This design was run with a modified .lib file in place of the original IHP SG13G2 PDK's. Gate delays, capacitances and power were changed (see the excerpt below), so these are not the results of the original IHP SG13G2. The PDK's .lef, .gds and wire RC files are unchanged.

**src/rtl/amo_rmw_arbiter.sv**
```systemverilog
// amo_rmw_arbiter: round-robin arbiter that serialises atomic read-modify-write
// requests onto one shared atomic ALU and one memory port.
// Each grant runs read -> ALU -> write-back -> respond, with a
// reservation-clear pulse when the store is acknowledged.
//
// state | meaning
// IDLE  | arbitrate; a one-hot req_ready accepts the winning request
// READ  | memory read of the old word; old_q is loaded on mem_ack
// WRITE | write alu_rd back; clear_reservation pulses on mem_ack
// RESP  | one-cycle rsp_valid to the owner with the old value
module amo_rmw_arbiter #(
  parameter int NUM_UNITS = 3
) (
  input  logic                      clk,
  input  logic                      rst,
  input  logic [NUM_UNITS-1:0]      req_valid,
  output logic [NUM_UNITS-1:0]      req_ready,
  input  logic [NUM_UNITS-1:0][4:0] req_op,
  input  logic [NUM_UNITS-1:0][31:0] req_addr,
  input  logic [NUM_UNITS-1:0][31:0] req_data,
  output logic [NUM_UNITS-1:0]      rsp_valid,
  output logic [31:0]               rsp_data,
  output logic [4:0]                alu_op,
  output logic [31:0]               alu_rs1,
  output logic [31:0]               alu_rs2,
  input  logic [31:0]               alu_rd,
  output logic                      mem_req,
  output logic                      mem_we,
  output logic [31:0]               mem_addr,
  output logic [31:0]               mem_wdata,
  input  logic                      mem_ack,
  input  logic [31:0]               mem_rdata,
  output logic                      clear_reservation,
  output logic                      busy
);

  localparam int IW = (NUM_UNITS > 1) ? $clog2(NUM_UNITS) : 1;

  typedef enum logic [1:0] {IDLE, READ, WRITE, RESP} state_t;

  state_t        state;
  logic [IW-1:0] rr_ptr;
  logic [IW-1:0] owner_q;
  logic [IW-1:0] grant_idx;
  logic [IW-1:0] next_ptr;
  logic          grant_found;
  logic [4:0]    op_q;
  logic [31:0]   addr_q;
  logic [31:0]   data_q;
  logic [31:0]   old_q;

  // Rotating priority search: first requester at or after rr_ptr, wrapping around.
  always_comb begin
    int cand;
    cand        = 0;
    grant_found = 1'b0;
    grant_idx   = '0;
    for (int k = 0; k < NUM_UNITS; k++) begin
      cand = int'(rr_ptr) + k;
      if (cand >= NUM_UNITS) cand = cand - NUM_UNITS;
      if (!grant_found && req_valid[IW'(cand)]) begin
        grant_found = 1'b1;
        grant_idx   = IW'(cand);
      end
    end
  end

  assign next_ptr = (grant_idx == IW'(NUM_UNITS - 1)) ? '0 : grant_idx + 1'b1;

  // Accept pulse only while idle; suppressed during reset so nothing is captured.
  always_comb begin
    req_ready = '0;
    if (state == IDLE && grant_found && !rst) req_ready[grant_idx] = 1'b1;
  end

  // The ALU always sees the registered operands, so alu_rd is steady through WRITE.
  assign alu_op    = op_q;
  assign alu_rs1   = old_q;
  assign alu_rs2   = data_q;
  assign mem_addr  = addr_q & 32'hFFFF_FFFC;
  assign mem_wdata = mem_we ? alu_rd : 32'h0;

  // Must coincide with the write acknowledge, hence not registered.
  assign clear_reservation = (state == WRITE) && mem_ack && !rst;

  // Sequencer: arbitration capture, memory handshakes and response pulse.
  always_ff @(posedge clk) begin
    if (rst) begin
      state     <= IDLE;
      rr_ptr    <= '0;
      owner_q   <= '0;
      op_q      <= '0;
      addr_q    <= '0;
      data_q    <= '0;
      old_q     <= '0;
      mem_req   <= 1'b0;
      mem_we    <= 1'b0;
      busy      <= 1'b0;
      rsp_valid <= '0;
      rsp_data  <= '0;
    end else begin
      case (state)
        IDLE: begin
          if (grant_found) begin
            owner_q <= grant_idx;
            op_q    <= req_op[grant_idx];
            addr_q  <= req_addr[grant_idx];
            data_q  <= req_data[grant_idx];
            rr_ptr  <= next_ptr;
            mem_req <= 1'b1;
            mem_we  <= 1'b0;
            busy    <= 1'b1;
            state   <= READ;
          end
        end
        READ: begin
          if (mem_ack) begin
            old_q  <= mem_rdata;
            mem_we <= 1'b1;
            state  <= WRITE;
          end
        end
        WRITE: begin
          if (mem_ack) begin
            mem_req   <= 1'b0;
            mem_we    <= 1'b0;
            rsp_valid <= NUM_UNITS'(1) << owner_q;
            rsp_data  <= old_q;
            state     <= RESP;
          end
        end
        RESP: begin
          rsp_valid <= '0;
          rsp_data  <= '0;
          busy      <= 1'b0;
          state     <= IDLE;
        end
        default: state <= IDLE;
      endcase
    end
  end

endmodule

```
**config.mk**
```make
export PLATFORM = ihp-sg13g2
export DESIGN_NAME = amo_rmw_arbiter
export DESIGN_NICKNAME = d
export VERILOG_FILES = /design/src/rtl/amo_rmw_arbiter.sv
export SDC_FILE = /design/constraint.sdc
export NUM_CORES = 1
export LEC_CHECK = 0
export ABC_AREA = 1
export BUFFER_PORTS_ARGS = -buffer_cell sg13g2_buf_2
export CAP_MARGIN = 5
export CORE_MARGIN = 35
export CORE_UTILIZATION = 45
export CTS_CLUSTER_DIAMETER = 80
export DETAILED_ROUTE_END_ITERATION = 10
export LIB_FILES = /design/modified/sg13g2_stdcell_typ_1p20V_25C.lib
export PLACE_DENSITY = 0.79
export SYNTH_ARGS = -nofsm -noshare
export SYNTH_HDL_FRONTEND = slang
export SYNTH_SLANG_ARGS = --single-unit
export TNS_END_PERCENT = 5
```
**constraint.sdc**
```tcl
create_clock -name clk -period 3 [get_ports clk]
set_input_delay 0.45 -clock clk [delete_from_list [all_inputs] [get_ports clk]]
set_output_delay 0.45 -clock clk [all_outputs]
set_load 0.05 [all_outputs]
```
**ihp-sg13g2_excerpts/config.mk**
```make
# From ihp-sg13g2/config.mk (excerpt)
# The design's config.mk overrides what is set with ?=.
export DONT_USE_CELLS += \
sg13g2_lgcp_1 \
sg13g2_sighold \
sg13g2_slgcp_1 \
sg13g2_dfrbp_2
export IO_PLACER_V ?= Metal2
export IO_PLACER_H ?= Metal3
export MIN_ROUTING_LAYER    ?= Metal2
export MAX_ROUTING_LAYER    ?= Metal5
```
**ihp-sg13g2_excerpts/tech.lef**
```lef
# From ihp-sg13g2/lef/sg13g2_tech.lef (excerpt)
LAYER Metal2
  TYPE ROUTING ;
  DIRECTION VERTICAL ;
  PITCH 0.48 ;
  WIDTH 0.20 ;
END Metal2
LAYER Metal3
  TYPE ROUTING ;
  DIRECTION HORIZONTAL ;
  PITCH 0.42 ;
  WIDTH 0.20 ;
END Metal3
LAYER Metal4
  TYPE ROUTING ;
  DIRECTION VERTICAL ;
  PITCH 0.48 ;
  WIDTH 0.20 ;
END Metal4
LAYER Metal5
  TYPE ROUTING ;
  DIRECTION HORIZONTAL ;
  PITCH 0.42 ;
  WIDTH 0.20 ;
END Metal5
# From ihp-sg13g2/lef/sg13g2_stdcell.lef (excerpt)
SITE CoreSite
  CLASS CORE ;
  SIZE 0.48 BY 3.78 ;
END CoreSite
```
**ihp-sg13g2_excerpts/setRC.tcl**
```tcl
# From ihp-sg13g2/setRC.tcl (excerpt)
# Resistance in kohm and capacitance in pF, per um of wire. Final timing uses extracted values instead.
set_layer_rc -layer Metal2 -resistance 2.53519E-03 -capacitance 1.69121E-04
set_layer_rc -layer Metal3 -resistance 1.54329E-03 -capacitance 1.82832E-04
set_layer_rc -layer Metal4 -resistance 6.31424E-04 -capacitance 1.66454E-04
set_layer_rc -layer Metal5 -resistance 6.84051E-04 -capacitance 8.57431E-05
set_wire_rc -signal -resistance 2.07259E-03 -capacitance 1.73072E-04
set_wire_rc -clock -resistance 2.48603E-03 -capacitance 1.44812E-04
```
**ihp-sg13g2_excerpts/modified/cells.lib**
```liberty
/* modified .lib: these are not the original PDK's values */
/* An excerpt, not the whole library; the values are the modified ones that the flow read. Cells:
   for some kinds of gate, the type with the most instances after synthesis. It also covers part of
   the worst setup path after layout. Delay tables are given for some arcs of that path, cut to the
   rows and columns near its slews and loads. Where several tables fit an arc's edges, the slowest
   sets its delay; tables that set no delay on this path are left out. Further tables are examples,
   with their first few index points only. Everything else is left out. */
/* /design/modified/sg13g2_stdcell_typ_1p20V_25C.lib (modified) */
library (sg13g2_stdcell_typ_1p20V_25C) {
  delay_model : table_lookup;
  capacitive_load_unit (1,pf);
  leakage_power_unit : "1pW";
  time_unit : "1ns";
  voltage_unit : "1V";
  nom_voltage : 1.2;
  power_lut_template (POWER_7x7ds1) {
    variable_1 : input_transition_time;
    variable_2 : total_output_net_capacitance;
  }
  lu_table_template (TIMING_DELAY_7x7ds1) {
    variable_1 : input_net_transition;
    variable_2 : total_output_net_capacitance;
  }
  power_lut_template (passive_POWER_7x1ds1) {
    variable_1 : input_transition_time;
  }
  cell (sg13g2_a21oi_1) {
    area : 9.072;
    cell_leakage_power : 65.2519;
    pin (Y) {
      direction : "output";
      function : "!((A1*A2)+B1)";
      max_capacitance : 0.3;
      internal_power () {
        related_pin : "B1";
        rise_power (POWER_7x7ds1) {
          index_1 ("0.0186, 0.0966");
          index_2 ("0.001, 0.0234");
          values ( \
            "0.00194021, 0.00232732", \
            "0.00188878, 0.00211201" \
          );
        }
      }
    }
    pin (A1) {
      direction : "input";
      capacitance : 0.00316462;
    }
    pin (A2) {
      direction : "input";
      capacitance : 0.00320196;
    }
    pin (B1) {
      direction : "input";
      capacitance : 0.0030222;
    }
  }
  cell (sg13g2_a21oi_2) {
    area : 14.5152;
    pin (Y) {
      direction : "output";
      function : "!((A1*A2)+B1)";
      max_capacitance : 0.6;
      timing () {
        related_pin : "A1";
        timing_sense : negative_unate;
        timing_type : combinational;
        cell_fall (TIMING_DELAY_7x7ds1) {
          index_1 ("0.0186, 0.0966");
          index_2 ("0.001, 0.0468");
          values ( \
            "0.0245443, 0.0908677", \
            "0.0433323, 0.119449" \
          );
        }
      }
    }
    pin (A1) {
      direction : "input";
      capacitance : 0.00610369;
    }
    pin (A2) {
      direction : "input";
      capacitance : 0.00638429;
    }
    pin (B1) {
      direction : "input";
      capacitance : 0.00592212;
    }
  }
  cell (sg13g2_and2_1) {
    area : 9.072;
    cell_leakage_power : 152.747;
    pin (X) {
      direction : "output";
      function : "(A*B)";
      max_capacitance : 0.3;
      timing () {
        related_pin : "A";
        timing_sense : positive_unate;
        timing_type : combinational;
        cell_rise (TIMING_DELAY_7x7ds1) {
          index_1 ("0.0186, 0.0966, 0.174");
          index_2 ("0.001, 0.0234");
          values ( \
            "0.052375, 0.106715", \
            "0.0778049, 0.132914", \
            "0.0944927, 0.150254" \
          );
        }
      }
    }
    pin (A) {
      direction : "input";
      capacitance : 0.00300022;
    }
    pin (B) {
      direction : "input";
      capacitance : 0.00299262;
    }
  }
  cell (sg13g2_buf_1) {
    area : 7.2576;
    cell_leakage_power : 81.6346;
    pin (X) {
      direction : "output";
      function : "A";
      max_capacitance : 0.3;
    }
    pin (A) {
      direction : "input";
      capacitance : 0.00262553;
    }
  }
  cell (sg13g2_buf_2) {
    area : 9.072;
    pin (X) {
      direction : "output";
      function : "A";
      max_capacitance : 0.6;
      timing () {
        related_pin : "A";
        timing_sense : positive_unate;
        timing_type : combinational;
        cell_rise (TIMING_DELAY_7x7ds1) {
          index_1 ("0.0186, 0.0966, 0.174");
          index_2 ("0.001, 0.0468, 0.078");
          values ( \
            "0.0487794, 0.109796, 0.147871", \
            "0.0813523, 0.143309, 0.181343", \
            "0.102428, 0.165673, 0.203765" \
          );
        }
      }
    }
    pin (A) {
      direction : "input";
      capacitance : 0.00303834;
    }
  }
  cell (sg13g2_dfrbpq_1) {
    area : 48.9888;
    cell_leakage_power : 347.151;
    pin (Q) {
      direction : "output";
      function : "IQ";
      max_capacitance : 0.3;
      timing () {
        related_pin : "CLK";
        timing_sense : non_unate;
        timing_type : rising_edge;
        cell_rise (TIMING_DELAY_7x7ds1) {
          index_1 ("0.0186, 0.0966");
          index_2 ("0.001, 0.0234, 0.039");
          values ( \
            "0.128176, 0.181676, 0.217195", \
            "0.158984, 0.212956, 0.24857" \
          );
        }
      }
    }
    pin (CLK) {
      direction : "input";
      capacitance : 0.00235423;
      internal_power () {
        rise_power (passive_POWER_7x1ds1) {
          index_1 ("0.0186, 0.0966, 0.174");
          values ( \
            "0.00740136, 0.00714254, 0.00716022" \
          );
        }
      }
    }
    pin (D) {
      direction : "input";
      capacitance : 0.00120668;
    }
    pin (RESET_B) {
      direction : "input";
      capacitance : 0.00432366;
    }
    ff (IQ,IQN) {
      clear : "RESET_B'";
      clocked_on : "CLK";
      next_state : "D";
    }
  }
  cell (sg13g2_inv_1) {
    area : 5.4432;
    cell_leakage_power : 71.1936;
    pin (Y) {
      direction : "output";
      function : "!(A)";
      max_capacitance : 0.3;
      timing () {
        related_pin : "A";
        timing_sense : negative_unate;
        timing_type : combinational;
        cell_fall (TIMING_DELAY_7x7ds1) {
          index_1 ("0.0966, 0.174, 0.3294");
          index_2 ("0.001, 0.0234, 0.039");
          values ( \
            "0.0388905, 0.115493, 0.152372", \
            "0.0493987, 0.148857, 0.192249", \
            "0.0626887, 0.198783, 0.254759" \
          );
        }
      }
    }
    pin (A) {
      direction : "input";
      capacitance : 0.00332624;
    }
  }
  cell (sg13g2_nand2_1) {
    area : 7.2576;
    cell_leakage_power : 82.8705;
    pin (Y) {
      direction : "output";
      function : "!(A*B)";
      max_capacitance : 0.3;
    }
    pin (A) {
      direction : "input";
      capacitance : 0.00265506;
    }
    pin (B) {
      direction : "input";
      capacitance : 0.00273987;
    }
  }
  cell (sg13g2_nand3_1) {
    area : 9.072;
    pin (Y) {
      direction : "output";
      function : "!(A*B*C)";
      max_capacitance : 0.3;
      timing () {
        related_pin : "A";
        timing_sense : negative_unate;
        timing_type : combinational;
        cell_rise (TIMING_DELAY_7x7ds1) {
          index_1 ("0.0186, 0.0966");
          index_2 ("0.001, 0.0234");
          values ( \
            "0.0253624, 0.0884933", \
            "0.0488013, 0.131044" \
          );
        }
      }
    }
    pin (A) {
      direction : "input";
      capacitance : 0.00264939;
    }
    pin (B) {
      direction : "input";
      capacitance : 0.00276873;
    }
    pin (C) {
      direction : "input";
      capacitance : 0.00274084;
    }
  }
  cell (sg13g2_nor2_1) {
    area : 7.2576;
    cell_leakage_power : 64.6803;
    pin (Y) {
      direction : "output";
      function : "!(A+B)";
      max_capacitance : 0.3;
      timing () {
        related_pin : "B";
        timing_sense : negative_unate;
        timing_type : combinational;
        cell_rise (TIMING_DELAY_7x7ds1) {
          index_1 ("0.0186, 0.0966");
          index_2 ("0.001, 0.0234, 0.039");
          values ( \
            "0.0336715, 0.15949, 0.245078", \
            "0.0554024, 0.193029, 0.278712" \
          );
        }
      }
    }
    pin (A) {
      direction : "input";
      capacitance : 0.00364882;
    }
    pin (B) {
      direction : "input";
      capacitance : 0.00350287;
    }
  }
  cell (sg13g2_o21ai_1) {
    area : 9.072;
    cell_leakage_power : 122.841;
    pin (Y) {
      direction : "output";
      function : "!((A1+A2)*B1)";
      max_capacitance : 0.3;
      timing () {
        related_pin : "B1";
        timing_sense : negative_unate;
        timing_type : combinational;
        when : "(!A1 * A2)";
        cell_fall (TIMING_DELAY_7x7ds1) {
          index_1 ("0.0186, 0.0966");
          index_2 ("0.001, 0.0234");
          values ( \
            "0.0195408, 0.0802694", \
            "0.032844, 0.105539" \
          );
        }
      }
      internal_power () {
        related_pin : "B1";
        rise_power (POWER_7x7ds1) {
          index_1 ("0.0186, 0.0966");
          index_2 ("0.001, 0.0234");
          values ( \
            "0.00119104, 0.00155222", \
            "0.00108318, 0.00138622" \
          );
        }
      }
    }
    pin (A1) {
      direction : "input";
      capacitance : 0.00269724;
    }
    pin (A2) {
      direction : "input";
      capacitance : 0.00267248;
    }
    pin (B1) {
      direction : "input";
      capacitance : 0.0025677;
    }
  }
  cell (sg13g2_or3_1) {
    area : 12.7008;
    cell_leakage_power : 75.5923;
    pin (X) {
      direction : "output";
      function : "(A+B+C)";
      max_capacitance : 0.3;
      timing () {
        related_pin : "A";
        timing_sense : positive_unate;
        timing_type : combinational;
        cell_rise (TIMING_DELAY_7x7ds1) {
          index_1 ("0.0186, 0.0966, 0.174");
          index_2 ("0.001, 0.0234, 0.039");
          values ( \
            "0.0451895, 0.0925379, 0.123135", \
            "0.0738094, 0.121434, 0.152003", \
            "0.0932673, 0.141656, 0.172199" \
          );
        }
      }
    }
    pin (A) {
      direction : "input";
      capacitance : 0.0022051;
    }
    pin (B) {
      direction : "input";
      capacitance : 0.00214849;
    }
    pin (C) {
      direction : "input";
      capacitance : 0.00204262;
    }
  }
  cell (sg13g2_tiehi) {
    area : 7.2576;
    cell_leakage_power : 44.1302;
    pin (L_HI) {
      direction : "output";
      function : "1";
    }
  }
  cell (sg13g2_xnor2_1) {
    area : 14.5152;
    cell_leakage_power : 112.965;
    pin (Y) {
      direction : "output";
      function : "!(A^B)";
      max_capacitance : 0.3;
      timing () {
        related_pin : "A";
        timing_sense : non_unate;
        timing_type : combinational;
        cell_rise (TIMING_DELAY_7x7ds1) {
          index_1 ("0.0186, 0.0966, 0.174");
          index_2 ("0.001, 0.0234");
          values ( \
            "0.0310058, 0.106257", \
            "0.0467045, 0.124592", \
            "0.0564569, 0.140429" \
          );
        }
      }
    }
    pin (A) {
      direction : "input";
      capacitance : 0.00640884;
    }
    pin (B) {
      direction : "input";
      capacitance : 0.00580067;
    }
  }
}
```
The following results are with the modified .lib, not the original.
=== Use of the excerpt's cells after synthesis ===
{| class="wikitable"
|+ Cells by type
! cell type !! count !! area of all instances (um^2)
|-
| o21ai_1 || 211 || 1914.2
|-
| dfrbpq_1 || 142 || 6956.4
|-
| a21oi_1 || 126 || 1143.1
|-
| inv_1 || 115 || 626.0
|-
| nand2_1 || 79 || 573.4
|-
| nor2_1 || 52 || 377.4
|-
| buf_1 || 51 || 370.1
|-
| nand3_1 || 39 || 353.8
|-
| and2_1 || 33 || 299.4
|-
| buf_2 || 13 || 117.9
|-
| a21oi_2 || 2 || 29.0
|-
| xnor2_1 || 1 || 14.5
|-
| or3_1 || 1 || 12.7
|-
| tiehi || 1 || 7.3
|-
| other types (14) || 72 || 874.5
|-
| total || 938 || 13669.7
|}

=== Worst setup path after layout, arc by arc ===
Extracted parasitics: loads include the wires, and delays are computed at the effective capacitance, not at the whole load.

* Path type: reg2out
* Clock arrival at the launching flip-flop: 0.3250 ns

{| class="wikitable"
|+ Arc by arc
! cell type !! arc !! edge in and out !! input wire delay (ns) !! slew at the input (ns) !! fanout !! output load (pF) !! arc delay (ns)
|-
| dfrbpq_1 || CLK to Q || rise to rise || 0.0000 || 0.0220 || 2 || 0.0084 || 0.1470
|-
| buf_1 || A to X || rise to rise || 0.0001 || 0.0359 || 8 || 0.0491 || 0.1686
|-
| inv_1 || A to Y || rise to fall || 0.0009 || 0.1780 || 3 || 0.0141 || 0.1082
|-
| nand3_1 || A to Y || fall to rise || 0.0000 || 0.0807 || 2 || 0.0070 || 0.0651
|-
| o21ai_1 || B1 to Y || rise to fall || 0.0001 || 0.0573 || 1 || 0.0087 || 0.0489
|-
| nor2b_2 || A to Y || fall to rise || 0.0001 || 0.0439 || 2 || 0.0102 || 0.0625
|-
| nand2_2 || B to Y || rise to fall || 0.0001 || 0.0586 || 1 || 0.0104 || 0.0669
|-
| nor2b_2 || A to Y || fall to rise || 0.0002 || 0.0496 || 2 || 0.0184 || 0.0880
|-
| a21oi_2 || A1 to Y || rise to fall || 0.0003 || 0.0893 || 6 || 0.0394 || 0.1041
|-
| nor2_1 || B to Y || fall to rise || 0.0003 || 0.0921 || 2 || 0.0097 || 0.1074
|-
| buf_2 || A to X || rise to rise || 0.0001 || 0.0993 || 1 || 0.0619 || 0.1608
|}

* Arrival time: 1.4577 ns
* Required time: 2.5500 ns
* Path slack: 1.0923 ns

The following results are with the modified .lib, not the original.
==> impl_metrics.csv <==
group,metric,value,unit
placed_design,portBuffers,443,
grt,gr-total-overflow,0,
cts,cts_setup_buffers,0,
die,n_tap_cell,0,
timing,tns,0,ps
timing,worstMarginPinSlew,331.7,ps
critical_path,worstPathCellList,"buf_1 -> inv_1 -> nand3_1 -> o21ai_1 -> nor2b_2 -> nand2_2 -> nor2b_2 -> a21oi_2 -> nor2_1 -> buf_2",
die,die-area,59680,um^2
cts,clk_pin_slew,20,ps
route,drc_errors,0,
grt,grt_pass1_wl,68340,um
placed_design,gp_congestion,0.6561,
power_and_ir_drop,clkPwrFrac,34.1,%
critical_path,slowest_stage,"buf_1",
die,die_w,244.3,um
route,first_iter_violations,576,
synth,synthFlopType,"dfrbpq_1",
die,ioPinCount,452,
die,core,29640,um^2
placed_design,dp_hpwl,42570,um
run_status,violations,"fanout limit",
power_and_ir_drop,switchingPower,2.358,mW
critical_path,end_kind,"output pin",
critical_path,critical_path.startpoint_type,"flip-flop",
critical_path,cp.arrival,1460,ps
power_and_ir_drop,p_seq_share,33.9,%
critical_path,crit_top_cell,"nor2b_2",
synth,avgSynthCellArea,14.57,um^2
timing,finClkSkew,9.031,ps
die,num_rows,45,
timing,setup_viol,0,
route,wl_metal3,22750,um
route,topRoutingLayerUsed,"Metal4",
synth,yosys-top-cells-count,"o21ai_1 (211), dfrbpq_1 (142), a21oi_1 (126)",
synth,synth_top_area_share,50.89,%
synth,yosysWarnings,1,
layout,final_util,68.23,%
layout,fin_nets,1870,
synth,synth.cell_area,13670,um^2
cts,htreeDepth,5,
timing,max-slew-margin-rel,86.77,%
route,wl_metal2,25370,um
power_and_ir_drop,comb_power_share,32.0,%
route,dr_total_vias,8472,
layout,area_growth,47.94,%
synth,yosysUniqueCellTypes,28,
route,route.metal4.wl,1646,um
critical_path,crit_required,2550,ps
synth,syn_inst,938,
timing,finalHoldViolCount,0,
critical_path,crit_fanout,8,
timing,drv_fanout,1,
power_and_ir_drop,vdd_ir_drop_max,5.409,mV
cts,cts_buffer_depth,3,
layout,antenna_cells,0,
power_and_ir_drop,total_leakage_power,555.2,nW
power_and_ir_drop,power_density,313.3,nW/um^2
timing,fmax,524.2,MHz
grt,antenna_found_initial,0,
route,via_per_inst,5.279,
die,start_util,46.12,%
synth,yosysTopAreaCell,"dfrbpq_1",
timing,rsz0062_at_grt,"false",
critical_path,path_buf_inv,3,
synth,synth_most_common_cell,"o21ai_1",
cts,cts_hold_buf,0,
route,antenna_left,0,
cts,cts_buffers,49,
cts,clock-root-buffer,"buf_8",
timing,fin_crit_sh,63.59,%
power_and_ir_drop,swShare,37.22,%
flow_run,drv_cap,0,
synth,synth_area_leaders,"dfrbpq_1 (51%), o21ai_1 (14%), a21oi_1 (8.4%)",
worst_hold_path,hold_class,"reg -> reg",
layout,drive_above_1_share,31.28,%
route,wl_per_cell,31.01,um
route,totalWireLength,49770,um
grt,grt_use_total,10.64,%
die,die_y,244.3,um
synth,ys_seq_elements,142,
grt,grt_pass1_vias,8413,
route,dr.pass1.iters,4,
cts,insertion_delay,330,ps
synth,synth_seq_area_share,50.89,%
timing,drv_slew,0,
grt,grt_max_degree,17,
cts,tritoncts,"done",
power_and_ir_drop,p_int,3.978,mW
critical_path,cp_top_family,"buffers and inverters",
critical_path,crit_type,"reg -> out",
run_status,outcome,"finished with violations",
cts,cts.repair.resized,0,
cts,cts_sinks,142,
timing,post-route-min-period,1908,ps
critical_path,slowest_delay,170,ps
==> power by group through the flow <==
stage | sequential, mW | combinational (mW) | clock (mW)
after floorplan | 2.65 | 0.958 | 0
after global placement | 2.15 | 1.98 | 0
after detailed placement | 2.16 | 2.01 | 0
after CTS | 2.15 | 2.02 | 2.18
after global routing | 2.18 | 2.19 | 2.28
final | 2.15 | 2.03 | 2.16
==> metrics by stage <==
stage	total power [mW]	cell area (um^2)	instances	hold slack, ps	setup WS [ps]
4_1_cts	6.350	20220	1605	226.8	1069
6_report	6.336	20220	1605	227.3	1092
3_5_place_dp	4.172	18620	1542	221.7	1068
3_3_place_gp	4.125	18620	1542	220.1	1139
5_1_grt	6.645	20220	1605	224.0	951.1
2_1_floorplan	3.609	14700	1080	225.1	1193
==> cell families (layout without fill, tap and decap cells) <==
logic type	after synthesis	after routing	share of synthesized area, %
AO/OA/AOI/OAI	341	341	22.76
AND/OR/NAND/NOR	258	258	15.56
buffers and inverters	193	718	10.47
flip-flops	142	142	50.89
other	2	144	0.1062
XOR/XNOR	2	2	0.2124
==> per-layer routing <==
metal	track usage, %	vias to the layer above
Metal5	0	-
Metal3	17.10	239
Metal1	-	4363
Metal4	0.2629	0
Metal2	26.14	3870
==> final timing paths <==
| kind | start | end | slack [ps] | cells past startpoint |
|---|---|---|---|---|
| max | owner_q[0]$_SDFFE_PP0P_ | req_ready[1] | 1090 | 10 |
| min reg2reg | addr_q[7]$_SDFFE_PP0P_ | addr_q[7]$_SDFFE_PP0P_ | 230 | 2 |
| max reg2reg | owner_q[0]$_SDFFE_PP0P_ | addr_q[2]$_SDFFE_PP0P_ | 1190 | 15 |
| min | addr_q[7]$_SDFFE_PP0P_ | addr_q[7]$_SDFFE_PP0P_ | 230 | 2 |
==> worst reg2reg max path: stages (launching register included) <==
cell	delay, ps
dfrbpq_1	150
buf_1	170
inv_1	110
nand3_1	70
o21ai_1	50
nor2b_2	60
nand2_2	70
nor2b_2	90
a21oi_2	100
nand2_2	60
buf_1	150
buf_1	200
buf_1	180
buf_1	160
o21ai_1	50
o21ai_1	60
==> registers in the layout, summed over array words and instances, names as in the netlist <==
name       cells
mem_req        1
mem_we         1
addr_q        30
rsp_data      32
rr_ptr         1
busy           1
state          2
rsp_valid      3
alu_rs2       32
alu_rs1       32
owner_q        2
alu_op         5
==> cells in the final DEF (no fill, tap or decap), types with 2 or more instances in the layout <==
master,instances
nor2b_1,43
buf_8,33
a21o_1,2
nand2_1,79
tielo,2
nand2b_1,2
nor2b_2,3
buf_1,110
nand2_2,3
o21ai_1,211
buf_2,443
buf_16,16
a21oi_1,126
inv_1,115
dfrbpq_1,142
and2_1,33
nor2_1,52
tiehi,142
nand3_1,39
a21oi_2,2
==> layout make-up <==
class	count	area, um^2
flip-flops and latches	142	6956
multi-input cells	601	5267
clock buffers	63	1606
repair buffers	539	4716
fillers	1514	9415
inverters	116	633.2
tie cells	144	1045
Note: power is estimated with default switching activity, not from simulation.
